## src/rtl/fir_xifu_pkg.sv

```systemverilog
// Shared XIFU types and defaults: instruction opcodes and datapath/scoreboard sizing.
package fir_xifu_pkg;

  localparam int unsigned XIFU_XLEN   = 32;
  localparam int unsigned XIFU_NUM_ID = 4;

  typedef enum logic [1:0] {
    INVALID  = 2'd0,
    XFIRLW   = 2'd1,
    XFIRSW   = 2'd2,
    XFIRDOTP = 2'd3
  } instr_t;

  // Loads and stores both wait on a memory response before they can retire.
  function automatic logic is_mem_op(input instr_t instr);
    return (instr == XFIRLW) || (instr == XFIRSW);
  endfunction

endpackage

```

## src/rtl/fir_xifu_wb_fifo.sv

```systemverilog
// Memory-result FIFO, DEPTH entries, one-cycle write-to-read; full push with pop is accepted.
// Full push without pop drops data and raises a sticky overflow flag; flush empties but keeps the flag.
module fir_xifu_wb_fifo #(
  parameter int unsigned XLEN  = 32,
  parameter int unsigned DEPTH = 2
) (
  input  logic            clk_i,
  input  logic            rst_ni,
  input  logic            push_i,
  input  logic            pop_i,
  input  logic            flush_i,
  input  logic [XLEN-1:0] data_i,
  output logic [XLEN-1:0] head_o,
  output logic            empty_o,
  output logic            full_o,
  output logic            ovf_o
);

  localparam int unsigned PTR_W = (DEPTH > 1) ? $clog2(DEPTH) : 1;
  localparam int unsigned CNT_W = $clog2(DEPTH + 1);

  logic [XLEN-1:0]  mem_q [DEPTH];
  logic [PTR_W-1:0] wr_ptr_q, rd_ptr_q;
  logic [CNT_W-1:0] cnt_q;
  logic             ovf_q;
  logic             do_push, do_pop, overflow;

  function automatic logic [PTR_W-1:0] next_ptr(input logic [PTR_W-1:0] ptr);
    return (ptr == PTR_W'(DEPTH - 1)) ? '0 : ptr + PTR_W'(1);
  endfunction

  assign empty_o  = (cnt_q == '0);
  assign full_o   = (cnt_q == CNT_W'(DEPTH));
  assign do_pop   = pop_i & ~empty_o;
  assign do_push  = push_i & (~full_o | do_pop);
  assign overflow = push_i & full_o & ~do_pop & ~flush_i;
  assign head_o   = mem_q[rd_ptr_q];
  assign ovf_o    = ovf_q;

  always_ff @(posedge clk_i or negedge rst_ni) begin
    if (!rst_ni) begin
      wr_ptr_q <= '0;
      rd_ptr_q <= '0;
      cnt_q    <= '0;
      ovf_q    <= 1'b0;
    end else begin
      ovf_q <= ovf_q | overflow;
      if (flush_i) begin
        wr_ptr_q <= '0;
        rd_ptr_q <= '0;
        cnt_q    <= '0;
      end else begin
        if (do_push) wr_ptr_q <= next_ptr(wr_ptr_q);
        if (do_pop)  rd_ptr_q <= next_ptr(rd_ptr_q);
        if (do_push && !do_pop)      cnt_q <= cnt_q + CNT_W'(1);
        else if (do_pop && !do_push) cnt_q <= cnt_q - CNT_W'(1);
      end
    end
  end

  // Storage needs no reset: occupancy alone decides what is valid.
  always_ff @(posedge clk_i) begin
    if (do_push && !flush_i) mem_q[wr_ptr_q] <= data_i;
  end

endmodule

```

## src/rtl/fir_xifu_wb_buf.sv

```systemverilog
// XIFU writeback buffer: one held instruction retires >=1 cycle after EX accept once committed (and memory data present).
// ready_o drops while an unretired instruction is held; forwarding outputs exist only with FIR_XIFU_WB_FWD_EN.
module fir_xifu_wb_buf
  import fir_xifu_pkg::*;
#(
  parameter int unsigned XLEN   = XIFU_XLEN,
  parameter int unsigned NUM_ID = XIFU_NUM_ID,
  parameter int unsigned DEPTH  = 2,
  localparam int unsigned ID_W  = (NUM_ID > 1) ? $clog2(NUM_ID) : 1
) (
  input  logic              clk_i,
  input  logic              rst_ni,
  input  logic              ex_valid_i,
  input  instr_t            ex_instr_i,
  input  logic [ID_W-1:0]   ex_id_i,
  input  logic [4:0]        ex_rd_i,
  input  logic [4:0]        ex_rs1_i,
  input  logic [XLEN-1:0]   ex_result_i,
  output logic              ready_o,
  input  logic              mem_valid_i,
  input  logic [XLEN-1:0]   mem_rdata_i,
  input  logic [NUM_ID-1:0] issue_i,
  input  logic [NUM_ID-1:0] commit_i,
  input  logic [NUM_ID-1:0] kill_i,
  output logic [NUM_ID-1:0] clear_o,
  output logic              result_valid_o,
  input  logic              result_ready_i,
  output logic [ID_W-1:0]   result_id_o,
  output logic [XLEN-1:0]   result_data_o,
  output logic [4:0]        result_rd_o,
  output logic              result_we_o,
  output logic              rf_write_o,
  output logic [4:0]        rf_rd_o,
  output logic [XLEN-1:0]   rf_result_o,
  output logic              fwd_we_o,
  output logic [4:0]        fwd_rd_o,
  output logic [XLEN-1:0]   fwd_result_o,
  output logic              kill_o,
  output logic              ovf_o
);

  logic            valid_q;
  instr_t          instr_q;
  logic [ID_W-1:0] id_q;
  logic [4:0]      rd_q, rs1_q;
  logic [XLEN-1:0] result_q;

  logic            mem_op, dotp, retire, load, bypass;
  logic            fifo_push, fifo_pop, fifo_empty, fifo_full;
  logic [XLEN-1:0] fifo_head, mem_data;
  logic            unused_issue;

  // Retirement does not depend on issue state.
  assign unused_issue = ^issue_i;

  assign mem_op = is_mem_op(instr_q);
  assign dotp   = (instr_q == XFIRDOTP);
  assign kill_o = valid_q & kill_i[id_q];

  assign result_valid_o = valid_q & commit_i[id_q] & ~kill_i[id_q] &
                          (dotp | (mem_op & (~fifo_empty | mem_valid_i)));
  assign retire  = result_valid_o & result_ready_i;
  assign ready_o = ~valid_q | retire;
  assign load    = ex_valid_i & ready_o & (ex_instr_i != INVALID);

  // An empty FIFO means the retiring memory op takes this cycle's response directly.
  assign mem_data  = fifo_empty ? mem_rdata_i : fifo_head;
  assign bypass    = retire & mem_op & fifo_empty;
  assign fifo_push = mem_valid_i & ~bypass;
  assign fifo_pop  = retire & mem_op & ~fifo_empty;

  assign clear_o       = retire ? (NUM_ID'(1) << id_q) : '0;
  assign result_id_o   = id_q;
  assign result_data_o = result_q;
  assign result_rd_o   = rs1_q;
  assign result_we_o   = mem_op;

  assign rf_write_o = retire & ((instr_q == XFIRLW) | dotp);
  assign rf_rd_o    = rd_q;

  always_comb begin
    rf_result_o = '0;
    case (instr_q)
      XFIRDOTP: rf_result_o = result_q;
      XFIRLW:   rf_result_o = mem_data;
      default:  rf_result_o = '0;
    endcase
  end

`ifdef FIR_XIFU_WB_FWD_EN
  assign fwd_we_o     = result_valid_o & result_we_o;
  assign fwd_rd_o     = result_rd_o;
  assign fwd_result_o = result_data_o;
`else
  assign fwd_we_o     = 1'b0;
  assign fwd_rd_o     = '0;
  assign fwd_result_o = '0;
`endif

  always_ff @(posedge clk_i or negedge rst_ni) begin
    if (!rst_ni) begin
      valid_q  <= 1'b0;
      instr_q  <= INVALID;
      id_q     <= '0;
      rd_q     <= '0;
      rs1_q    <= '0;
      result_q <= '0;
    end else begin
      if (kill_o) begin
        valid_q <= 1'b0;
      end else if (load) begin
        valid_q  <= 1'b1;
        instr_q  <= ex_instr_i;
        id_q     <= ex_id_i;
        rd_q     <= ex_rd_i;
        rs1_q    <= ex_rs1_i;
        result_q <= ex_result_i;
      end else if (retire) begin
        valid_q <= 1'b0;
      end
    end
  end

  fir_xifu_wb_fifo #(
    .XLEN  (XLEN),
    .DEPTH (DEPTH)
  ) u_fifo (
    .clk_i   (clk_i),
    .rst_ni  (rst_ni),
    .push_i  (fifo_push),
    .pop_i   (fifo_pop),
    .flush_i (kill_o),
    .data_i  (mem_rdata_i),
    .head_o  (fifo_head),
    .empty_o (fifo_empty),
    .full_o  (fifo_full),
    .ovf_o   (ovf_o)
  );

  logic unused_full;
  assign unused_full = fifo_full;

endmodule

```

## config.mk

```make
export PLATFORM = ihp-sg13g2
export DESIGN_NAME = fir_xifu_wb_buf
export DESIGN_NICKNAME = d
export VERILOG_FILES = /design/src/rtl/fir_xifu_pkg.sv /design/src/rtl/fir_xifu_wb_fifo.sv /design/src/rtl/fir_xifu_wb_buf.sv
export SDC_FILE = /design/constraint.sdc
export NUM_CORES = 1
export LEC_CHECK = 0
export BUFFER_PORTS_ARGS = -buffer_cell sg13g2_buf_2
export CORE_ASPECT_RATIO = 0.5
export CORE_MARGIN = 20
export CORE_UTILIZATION = 40
export DETAILED_ROUTE_END_ITERATION = 16
export MAX_ROUTING_LAYER = Metal4
export PLACE_DENSITY = 0.64
export REMOVE_ABC_BUFFERS = 1
export SLEW_MARGIN = 40
export SYNTH_ARGS = -nofsm -noshare
export SYNTH_HDL_FRONTEND = slang
export SYNTH_SLANG_ARGS = --single-unit
```

## constraint.sdc

```tcl
create_clock -name clk_i -period 1.58 [get_ports clk_i]
set_input_delay 0.079 -clock clk_i [delete_from_list [all_inputs] [get_ports clk_i]]
set_output_delay 0.079 -clock clk_i [all_outputs]
set_load 0.005 [all_outputs]
```

Word-level counts from Yosys, hierarchy flattened:

Memories as Yosys holds them, arrays and structs flattened.
Cells that the tools add are included.
Widths: inputs -> output; s select.

* register bits after elaboration: 52
* bits in writable memories: 64
* input port bits: 95
* output and inout port bits: 124
* logic and storage cells: 87
* memories kept: 1

Memory list
* u_fifo.mem_q: depth 2, bits a word 32, read ports 1, clocked after memory_dff 0, wr ports 1, RTL line fir_xifu_wb_fifo.sv:22 `logic [XLEN-1:0] mem_q [DEPTH];`

* add/subtract/negate cells: 4
* $lt $le $gt $ge: 1
* equality and inequality tests: 4
* shift-type cells: 1
* mux-type cells: 21
* bitwise operators: 31
* reductions and logical operators: 14

Operator list (count)
* $pmux 32 s2: 1
* $mux 32: 1
* $and 1x1->1: 18
* $mux 1: 13
* $not 1->1: 7
* $eq 2x2->1 const B: 3
* $mux 2: 3
* $or 1x1->1: 6
* $reduce_bool 2->1: 3
* $reduce_bool 3->1: 2
* $bmux 1 s2: 2
* $mux 4: 1
* $shl 1x2->4 const A: 1
* $logic_and 1x1->1: 3
* $logic_not 1->1: 3
* $lt 2x3->1 const B: 1
* $add 1x1->1 const B: 2
* $add 2x1->2 const B: 1
* $eq 2x1->1 const B: 1
* $logic_not 2->1: 1
* $reduce_and 2->1: 1
* $sub 2x1->2 const B: 1
* $logic_or 1x1->1: 1

Longest topological paths before layout:

Gate-level depths: netlist of run 1.

* depth in word-level cells: 17
* mapped depth: 9
* depth with buffers taken out: 6

Hierarchy:

From an unflattened synthesis of run 1, not the netlist that was laid out.

* cells, all modules: 517
* area, all modules: 11020.7 um^2

Modules (own cells, without submodules)
* fir_xifu_wb_fifo: times used 1, cells an instance 202, area each 5573.8 um^2, seq. area each 3380.2 um^2
* fir_xifu_wb_buf: times used 1, cells an instance 315, area each 5446.8 um^2, seq. area each 2302.5 um^2

Least setup slack after synthesis of run 1:

Ideal clock, no wire load.

* path type: register -> register
* start: register id_q[0], in the netlist result_id_o[0]
* end: register result_q[0], in the netlist result_data_o[0]
* library setup time: 0.122 ns
* arrival time: 1.414 ns
* required time: 1.458 ns
* slack: 0.044 ns
* cell stages (with the launch flop): 10
* path buffers: 3
* clock period less this slack: 1.536 ns
* cells stage by stage: dfrbpq_1 buf_16 mux2_2 nand3b_1 a221oi_1 o21ai_1 a21oi_2 buf_8 buf_16 mux2_1

* longest elaborated chain between the ends: 10
* elaborated cells between the ends (all ways): 15
* classes of those cells: mux (4); bitwise (10); reduce/logical (1)

Ends and longest elaborated chain
* from (decl): RTL line fir_xifu_wb_buf.sv:44 `logic [ID_W-1:0] id_q;`
* from (signal assigned): RTL line fir_xifu_wb_buf.sv:114 `id_q <= ex_id_i;`
* $bmux 1 s2, on equally long branches: RTL line fir_xifu_wb_buf.sv:60, fir_xifu_wb_buf.sv:58
* $mux 1, on equally long branches: RTL line fir_xifu_wb_buf.sv:60, fir_xifu_wb_buf.sv:58
* $and 1x1->1 or $not 1->1 (tied branches): RTL line fir_xifu_wb_buf.sv:60 `assign result_valid_o = valid_q & commit_i[id_q] & ~kill_i[id_q] &`
* $and 1x1->1 (2 in a row): RTL line fir_xifu_wb_buf.sv:60
* $and 1x1->1: RTL line fir_xifu_wb_buf.sv:62 `assign retire = result_valid_o & result_ready_i;`
* $or 1x1->1: RTL line fir_xifu_wb_buf.sv:63 `assign ready_o = ~valid_q | retire;`
* $and 1x1->1 (2 in a row): RTL line fir_xifu_wb_buf.sv:64 `assign load = ex_valid_i & ready_o & (ex_instr_i != INVALID);`
* $reduce_and 2->1 (no source line) *
* to (signal assigned): RTL line fir_xifu_wb_buf.sv:117 `result_q <= ex_result_i;`
* to (decl): RTL line fir_xifu_wb_buf.sv:46 `logic [XLEN-1:0] result_q;`

Every way passes the cells marked *; elsewhere a longest branch is shown, timed or not. The select of a mux whose other input is x is not followed.
A chain may end at the register's enable or synchronous reset.

Worst setup path after layout of run 1:

* start: register id_q[0], in the netlist result_id_o[0]
* end: register result_q[9], in the netlist result_data_o[9]

The elaborated chain is that of the path after synthesis.

==> impl_results.md, run 1 <==
* Fmax at 648.1 MHz
* Final nets at 1134
* Final setup vio count at 0
* P_leak at 780.2 nW
* CTS buffer count at 49
* Largest net degree at the start of global routing at 17
* IO Count at 219
* Critical path type: flip-flop to flip-flop
* FP Rows at 30
* Post-route core utilization at 63.64%
* Tapcell count at 0
* Global-route wire length before repair at 40200 um
* Synthesized instance count at 608
* Worst skew pair latency at 0.37 ns
* Most frequent CP cell: buf_8
* CP Buf/Inv Count at 4
* Crit-path slowest cell: a221oi_1
* Initial antenna violation count at 0
* Layout cell share with drive strength beyond 1 at 29.17%
* Delay-heaviest family, CP: compound AO/OA/AOI/OAI gates
* Ranking of synthesized cells by area: dfrbpq_1 51%, mux2_1 17%, a21oi_1 7.9%
* Final Power at 16.65 mW
* Commonest non-fill, non-tap cell in the layout: buf_2
* Die Y at 158.6 um
* Routed vias/inst at 5.192
* Vias in the first global route at 5557
* Worst Path Required at 1.82 ns
* Fin crit share at 97.66%
* Post-DP HPWL at 19630 um
* Total number of yosys warnings at 1
* Worst slew pin tran at 0.2573 ns
* Max-slew violations at 0
* Critical Path Start Type: flip-flop
* Clock tree root buffer cell: buf_8
* CP cell instances: buf_8 -> mux2_2 -> nand3b_1 -> a221oi_1 -> o21ai_1 -> a21oi_2 -> buf_2 -> buf_8 -> buf_16 -> mux2_1
* Die width at 277.2 um
* Metal3 WL at 9872 um
* Crit path from: result_id_o[0]$_DFFE_PN0P_
* Area delta synth->final at 51.78%
* Initial drt markers at 288
* Slowest cell delay on critical path at 0.21 ns
* Synth top area share at 50.51%
* Clock-pin slew of the registers on the worst-case setup and hold paths at 0.03 ns
* DRC Markers at 0
* WL final at 27310 um
* CTS max path bufs at 3
* Antenna Nets Post-Route at 0
* TritonRoute pass-1 iters at 4
* Post-synthesis sequential area ratio at 50.51%
* Synth Area per Inst at 18.51 um2
* Initial core utilization at 41.93%
* Hold Path Class: input port to flip-flop
* Hold_sp: ex_valid_i
* Drt wl/cell at 26.03 um
* Failing checks: fanout limit
* Worst vdd ir at 0.01791 V
* Fin crit period at 1.543 ns
* Leading area contributor after synthesis: dfrbpq_1
* Power Dens Cells at 975.1 nW/um2
* Post-synth cell types at 33
* Most frequent cells in the layout: 196 x buf_2, 111 x dfrbpq_1, 104 x mux2_1
* H-Tree Depth at 5
* Pins over their fanout limit at 1
* Worst Setup End Kind: flip-flop
* Top FF cell, synth: dfrbpq_1
* Die ar. at 43960 um2
* RSZ-0062 raised after global routing: yes
* Worst r2r src: result_id_o[0]$_DFFE_PN0P_
* Routed Metal4 length at 754 um
* Final hold viol count at 0
* Clk sink count at 116
* WL Metal2 at 16680 um
* Outcome: complete, but fails checks
* Ant. Diodes at 0
* Total core area at 26840 um2
* Slew margin rel. at 89.74%
* Skew final at 0.009379 ns
* Critical Path AT at 1.78 ns
* Final Wtd Congestion at 0.6479
* Mapped Area at 11250 um2
* Worst Path Max Fanout at 8
* Vias at 5446
* Max cap viols at 0
* GRT Util Overall at 10.91%
* Congestion Overflow GR at 0
* CTS tree: built
* Flop and latch count out of synthesis at 116
* Port bufs at 176
metrics by stage:
stage               area (um2)  setup WS [ns]  cells  hold WS [ns]  setup TNS [ns]
floorplan                11050         -1.296    628        0.1760         -121.55
global placement         13470      -0.005726    886        0.2669        -0.02822
detailed placement       13470       -0.03498    886        0.2682         -0.2514
CTS                      16380       0.003006   1028      0.006408               0
global route             17080       -0.06333   1049       0.03290          -3.219
finish                   17080        0.03702   1049       0.04648               0
logic make-up (layout without fill, tap and decap cells):
logic type / after synthesis / count (layout) / synth area share [%]
AOI/OAI and AO/OA: 113 / 113 / 9.401
xor gates and xnor gates: 3 / 3 / 0.3870
buffers and inverters: 89 / 430 / 8.676
DFF: 116 / 116 / 50.51
muxes: 113 / 113 / 18.53
other: 2 / 102 / 0.1290
and+or+nand+nor: 172 / 172 / 12.37
cell usage after synthesis (2+ instances only):
cell and count:
a221oi_1 3, nor3_2 2, nor2b_1 2, o21ai_1 8, inv_1 9, a21oi_1 98
buf_8 8, or2_1 2, nor2_1 78, buf_1 62, nand2_1 38, and2_1 4
nor4_1 2, buf_16 5, nand3b_1 2, mux2_1 104, dfrbpq_1 116, a21oi_2 2
nand2b_1 34, mux2_2 8, xor2_1 2, buf_2 2, buf_4 3, nor3_1 5
final timing paths:
path | slack (ns) | depth (start not counted) | end
min in group asynchronous | 0.32 | 2 | u_fifo.ovf_o$_DFF_PN0_
max in group asynchronous | 0.76 | 4 | result_data_o[29]$_DFFE_PN0P_
setup / recovery | 0.04 | 10 | result_data_o[9]$_DFFE_PN0P_
hold / removal | 0.05 | 4 | instr_q[0]$_DFFE_PN0P_
hold reg to reg | 0.29 | 1 | u_fifo.ovf_o$_DFF_PN0_
setup reg to reg | 0.04 | 10 | result_data_o[9]$_DFFE_PN0P_
timing repair:
item                       CTS  global route
setup buffers                3            20
cloned                       0             0
gates resized for setup     14            64
hold buffers                79             1
pin swaps                    4             9
setup endpoints to repair   48           127
hold endpoints to repair   114             1
area by class of cell:
| cell class | instances | area (um2) |
|---|---|---|
| fillers | 1284 | 9758 |
| clock inverters | 12 | 65.32 |
| repair buffers | 360 | 4396 |
| tie cells | 102 | 740.3 |
| inverters | 9 | 48.99 |
| clock buffers | 49 | 1504 |
| flip-flops and latches | 116 | 5692 |
| multi-input cells | 401 | 4630 |
worst min-delay path, stage by stage:
cell,delay [ns]
buf_2,0.06
o21ai_1,0.06
buf_1,0.11
o21ai_1,0.06
registers in the layout (all words and copies together) (netlist names):
| name | cells |
|---|---|
| u_fifo.mem_q | 64 |
| rf_rd_o | 5 |
| u_fifo.ovf_o | 1 |
| result_rd_o | 5 |
| u_fifo.rd_ptr_q | 1 |
| u_fifo.wr_ptr_q | 1 |
| result_data_o | 32 |
| u_fifo.cnt_q | 2 |
| result_id_o | 2 |
| instr_q | 2 |
| valid_q | 1 |
per-layer routing:
layer / global-route usage (%) / share of wire, % / up-vias
Metal1: - / - / 2903
Metal2: 21.83 / 61 / 2421
Metal3: 10.69 / 36 / 122
Metal4: 0.2624 / 2.8 / 0
Metal5: - / 0 / -
power breakdown:
| group | switching (mW) | internal (mW) |
|---|---|---|
| Combinational | 2.46 | 3.31 |
| Sequential | 0.655 | 6.01 |
| Clock | 1.20 | 3.02 |
| Total | 4.31 | 12.3 |
No activity file was read; power rests on OpenSTA's default activity.
==> run 2: changes to the inputs <==
HOLD_SLACK_MARGIN = 0.15   (was default)
MAX_ROUTING_LAYER = default   (was Metal4)
==> run 2 against run 1 <==
Against the previous run: the flow still finishes with violations (fanout limit); worst hold slack gained 0.12 ns; final cell count is essentially flat; final area is essentially flat; clock-buffer cell count is the same; first-iteration DRC count grew 8.7%; register-to-register slack is essentially flat; critical path depth grew 1; combinational power is essentially flat; clock skew shrank 0.0033 ns; global-route usage shrank 3.0 points; non-clock buffer count grew 1; sequential power is essentially flat.
==> impl_results.md, run 2 (synthesis results as in run 1) <==
* CTS max path bufs at 3 (unchanged)
* Fin crit period at 1.541 ns (-0.002447 ns)
* Worst Path Max Fanout at 8 (unchanged)
* Area of the multi-input gates at 4630 um2 (unchanged)
* GRT Metal3 Usage at 10.70% (+0.015 points)
* Total core area at 26840 um2 (unchanged)
* Slew margin rel. at 90.03% (+0.29 points)
* Tapcell count at 0 (unchanged)
* CTS buffer count at 49 (unchanged)
* Final Power at 16.66 mW (about the same)
* Most frequent cells in the layout: 196 x buf_2, 111 x dfrbpq_1, 104 x mux2_1
* Critical Path Start Type: flip-flop
* FF+latch area at 5692 um2 (unchanged)
* R2R depth at 11 (+1)
* Logic pwr share at 34.6% (about the same)
* Initial drt markers at 313 (+8.7%)
* Drt wl/cell at 25.88 um (-0.60%)
* Outcome: complete, but fails checks
* Sw Pwr at 4.313 mW (about the same)
* Vias in the first global route at 5547 (-0.18%)
* Final hold viol count at 0 (unchanged)
* Metal2 usage at 21.81% (about the same)
* Share of power burned in registers at 40.0% (about the same)
* Congestion Overflow GR at 0 (unchanged)
* IO Count at 219 (unchanged)
* Largest register FFs at 64 (unchanged)
* Die ar. at 43960 um2 (unchanged)
* Layout cell share with drive strength beyond 1 at 29.14% (about the same)
* Reg with most FFs: u_fifo.mem_q
* Skew final at 0.006128 ns (-0.003251 ns)
* Power Dens Cells at 974.4 nW/um2 (about the same)
* Ant. Diodes at 0 (unchanged)
* Worst Path Required at 1.82 ns (about the same)
* Fin crit share at 97.50% (-0.15 points)
* Antenna Nets Post-Route at 0 (unchanged)
* DRC Markers at 0 (unchanged)
* Final setup vio count at 0 (unchanged)
* Die width at 277.2 um (unchanged)
* Clk sink count at 116 (unchanged)
* Port bufs at 176 (unchanged)
* Final nets at 1135 (+0.088%)
* Failing checks: fanout limit
* FP Rows at 30 (unchanged)
* Routed vias/inst at 5.186 (-0.11%)
* Area delta synth->final at 51.93% (about the same)
* Final worst setup slack at 0.03947 ns (+0.002447 ns)
* Worst Setup End Kind: flip-flop
* Worst skew pair latency at 0.36 ns (about the same)
* Fillers at 1281 (-0.23%)
* Worst slew pin tran at 0.2501 ns (-0.007158 ns)
* Global-route wire length before repair at 40190 um (about the same)
* Commonest non-fill, non-tap cell in the layout: buf_2
* Sw Share at 25.90% (about the same)
* Clock-pin slew of the registers on the worst-case setup and hold paths at 0.03 ns (about the same)
* Post-DP HPWL at 19630 um (unchanged)
* GRT Util Overall at 7.888% (-3.0 points)
* Die Y at 158.6 um (unchanged)
* WL final at 27170 um (-0.51%)
* Pins over their fanout limit at 1 (unchanged)
* Clock power frac at 25.4% (about the same)
* Hold Path Class: input port to flip-flop
* Final Wtd Congestion at 0.5229 (-19%)
* Initial antenna violation count at 0 (unchanged)
* Clock tree root buffer cell: buf_8
* Initial core utilization at 41.93% (unchanged)
* Hold path depth at 4 (unchanged)
* RSZ-0062 raised after global routing: yes
* Int Pwr at 12.34 mW (about the same)
* Max cap viols at 0 (unchanged)
* P_leak at 779.4 nW (-0.10%)
* Worst vdd ir at 0.01792 V (about the same)
* TritonRoute pass-1 iters at 4 (unchanged)
* Metal4 usage at 0.2624% (unchanged)
* Fmax at 649.1 MHz (+0.16%)
* Critical Path AT at 1.78 ns (about the same)
* CTS tree: built
* Largest net degree at the start of global routing at 17 (unchanged)
* Critical path type: flip-flop to flip-flop
* H-Tree Depth at 5 (unchanged)
* Vias at 5445 (-0.018%)
* Worst slack, placed at -0.03498 ns (unchanged)
* GRT busiest layer: Metal2
* Max-slew violations at 0 (unchanged)
run 2: final timing paths:
check                                                      to  slack, ns                        from
worst max register to register  u_fifo.mem_q[0][19]$_DFFE_PP_       0.04  result_id_o[0]$_DFFE_PN0P_
max in group asynchronous       result_data_o[29]$_DFFE_PN0P_       0.76                      rst_ni
worst min register to register         u_fifo.ovf_o$_DFF_PN0_       0.29      u_fifo.ovf_o$_DFF_PN0_
min in group asynchronous              u_fifo.ovf_o$_DFF_PN0_       0.33                      rst_ni
worst min-delay path              u_fifo.cnt_q[0]$_DFFE_PN0P_       0.17                   kill_i[2]
worst max-delay path            u_fifo.mem_q[0][19]$_DFFE_PP_       0.04  result_id_o[0]$_DFFE_PN0P_
run 2: what timing repair did:
| item | CTS | global route |
|---|---|---|
| setup buffers | 3 | 20 |
| pin swaps | 4 | 9 |
| hold buffers | 81 | 0 |
| setup endpoints to repair | 48 | 127 |
| hold endpoints to repair | 126 | 0 |
| gates resized for setup | 14 | 64 |
run 2: power by group through the flow:
stage / sequential (mW) / combinational, mW / clock (mW)
after CTS: 6.65 / 5.17 / 4.26
final: 6.66 / 5.77 / 4.23
after global placement: 6.61 / 4.89 / 0
after global routing: 6.80 / 6.30 / 4.42
after detailed placement: 6.65 / 4.97 / 0
after floorplan: 6.64 / 2.86 / 0
run 2: final cells by class:
class                      instances  area share, %
multi-input combinational        401          27.09
inverter                           9         0.2866
tie                              102          4.331
clock inverter                    12         0.3821
clock buffer                      49          8.799
timing repair buffer             361          25.81
sequential                       116          33.30
run 2: routing by layer:
metal	wire length (um)	share of wire [%]	vias to the layer above
Metal5	0	0	-
Metal4	705	2.6	0
Metal3	9931	37	99
Metal2	16530	61	2443
Metal1	-	-	2903
run 2: critical path, stage by stage, from the launching register on:
cell      delay, ns
dfrbpq_2       0.20
buf_2          0.09
mux2_2         0.15
nand3b_1       0.13
buf_1          0.11
a21oi_2        0.08
nor3_2         0.05
nor4_2         0.11
buf_2          0.15
buf_8          0.11
buf_2          0.08
mux2_1         0.16
run 2: metrics by stage:
stage | utilization, % | area, um2 | TNS (ns) | hold slack (ns) | std cells
floorplan | - | 11050 | -121.55 | 0.1760 | 628
global placement | 50.21 | 13470 | -0.02822 | 0.2669 | 886
detailed placement | 50.21 | 13470 | -0.2514 | 0.2682 | 886
CTS | 61.16 | 16410 | 0 | 0.1645 | 1030
global route | 63.70 | 17090 | -2.544 | 0.1872 | 1050
finish | 63.70 | 17090 | 0 | 0.1682 | 1050
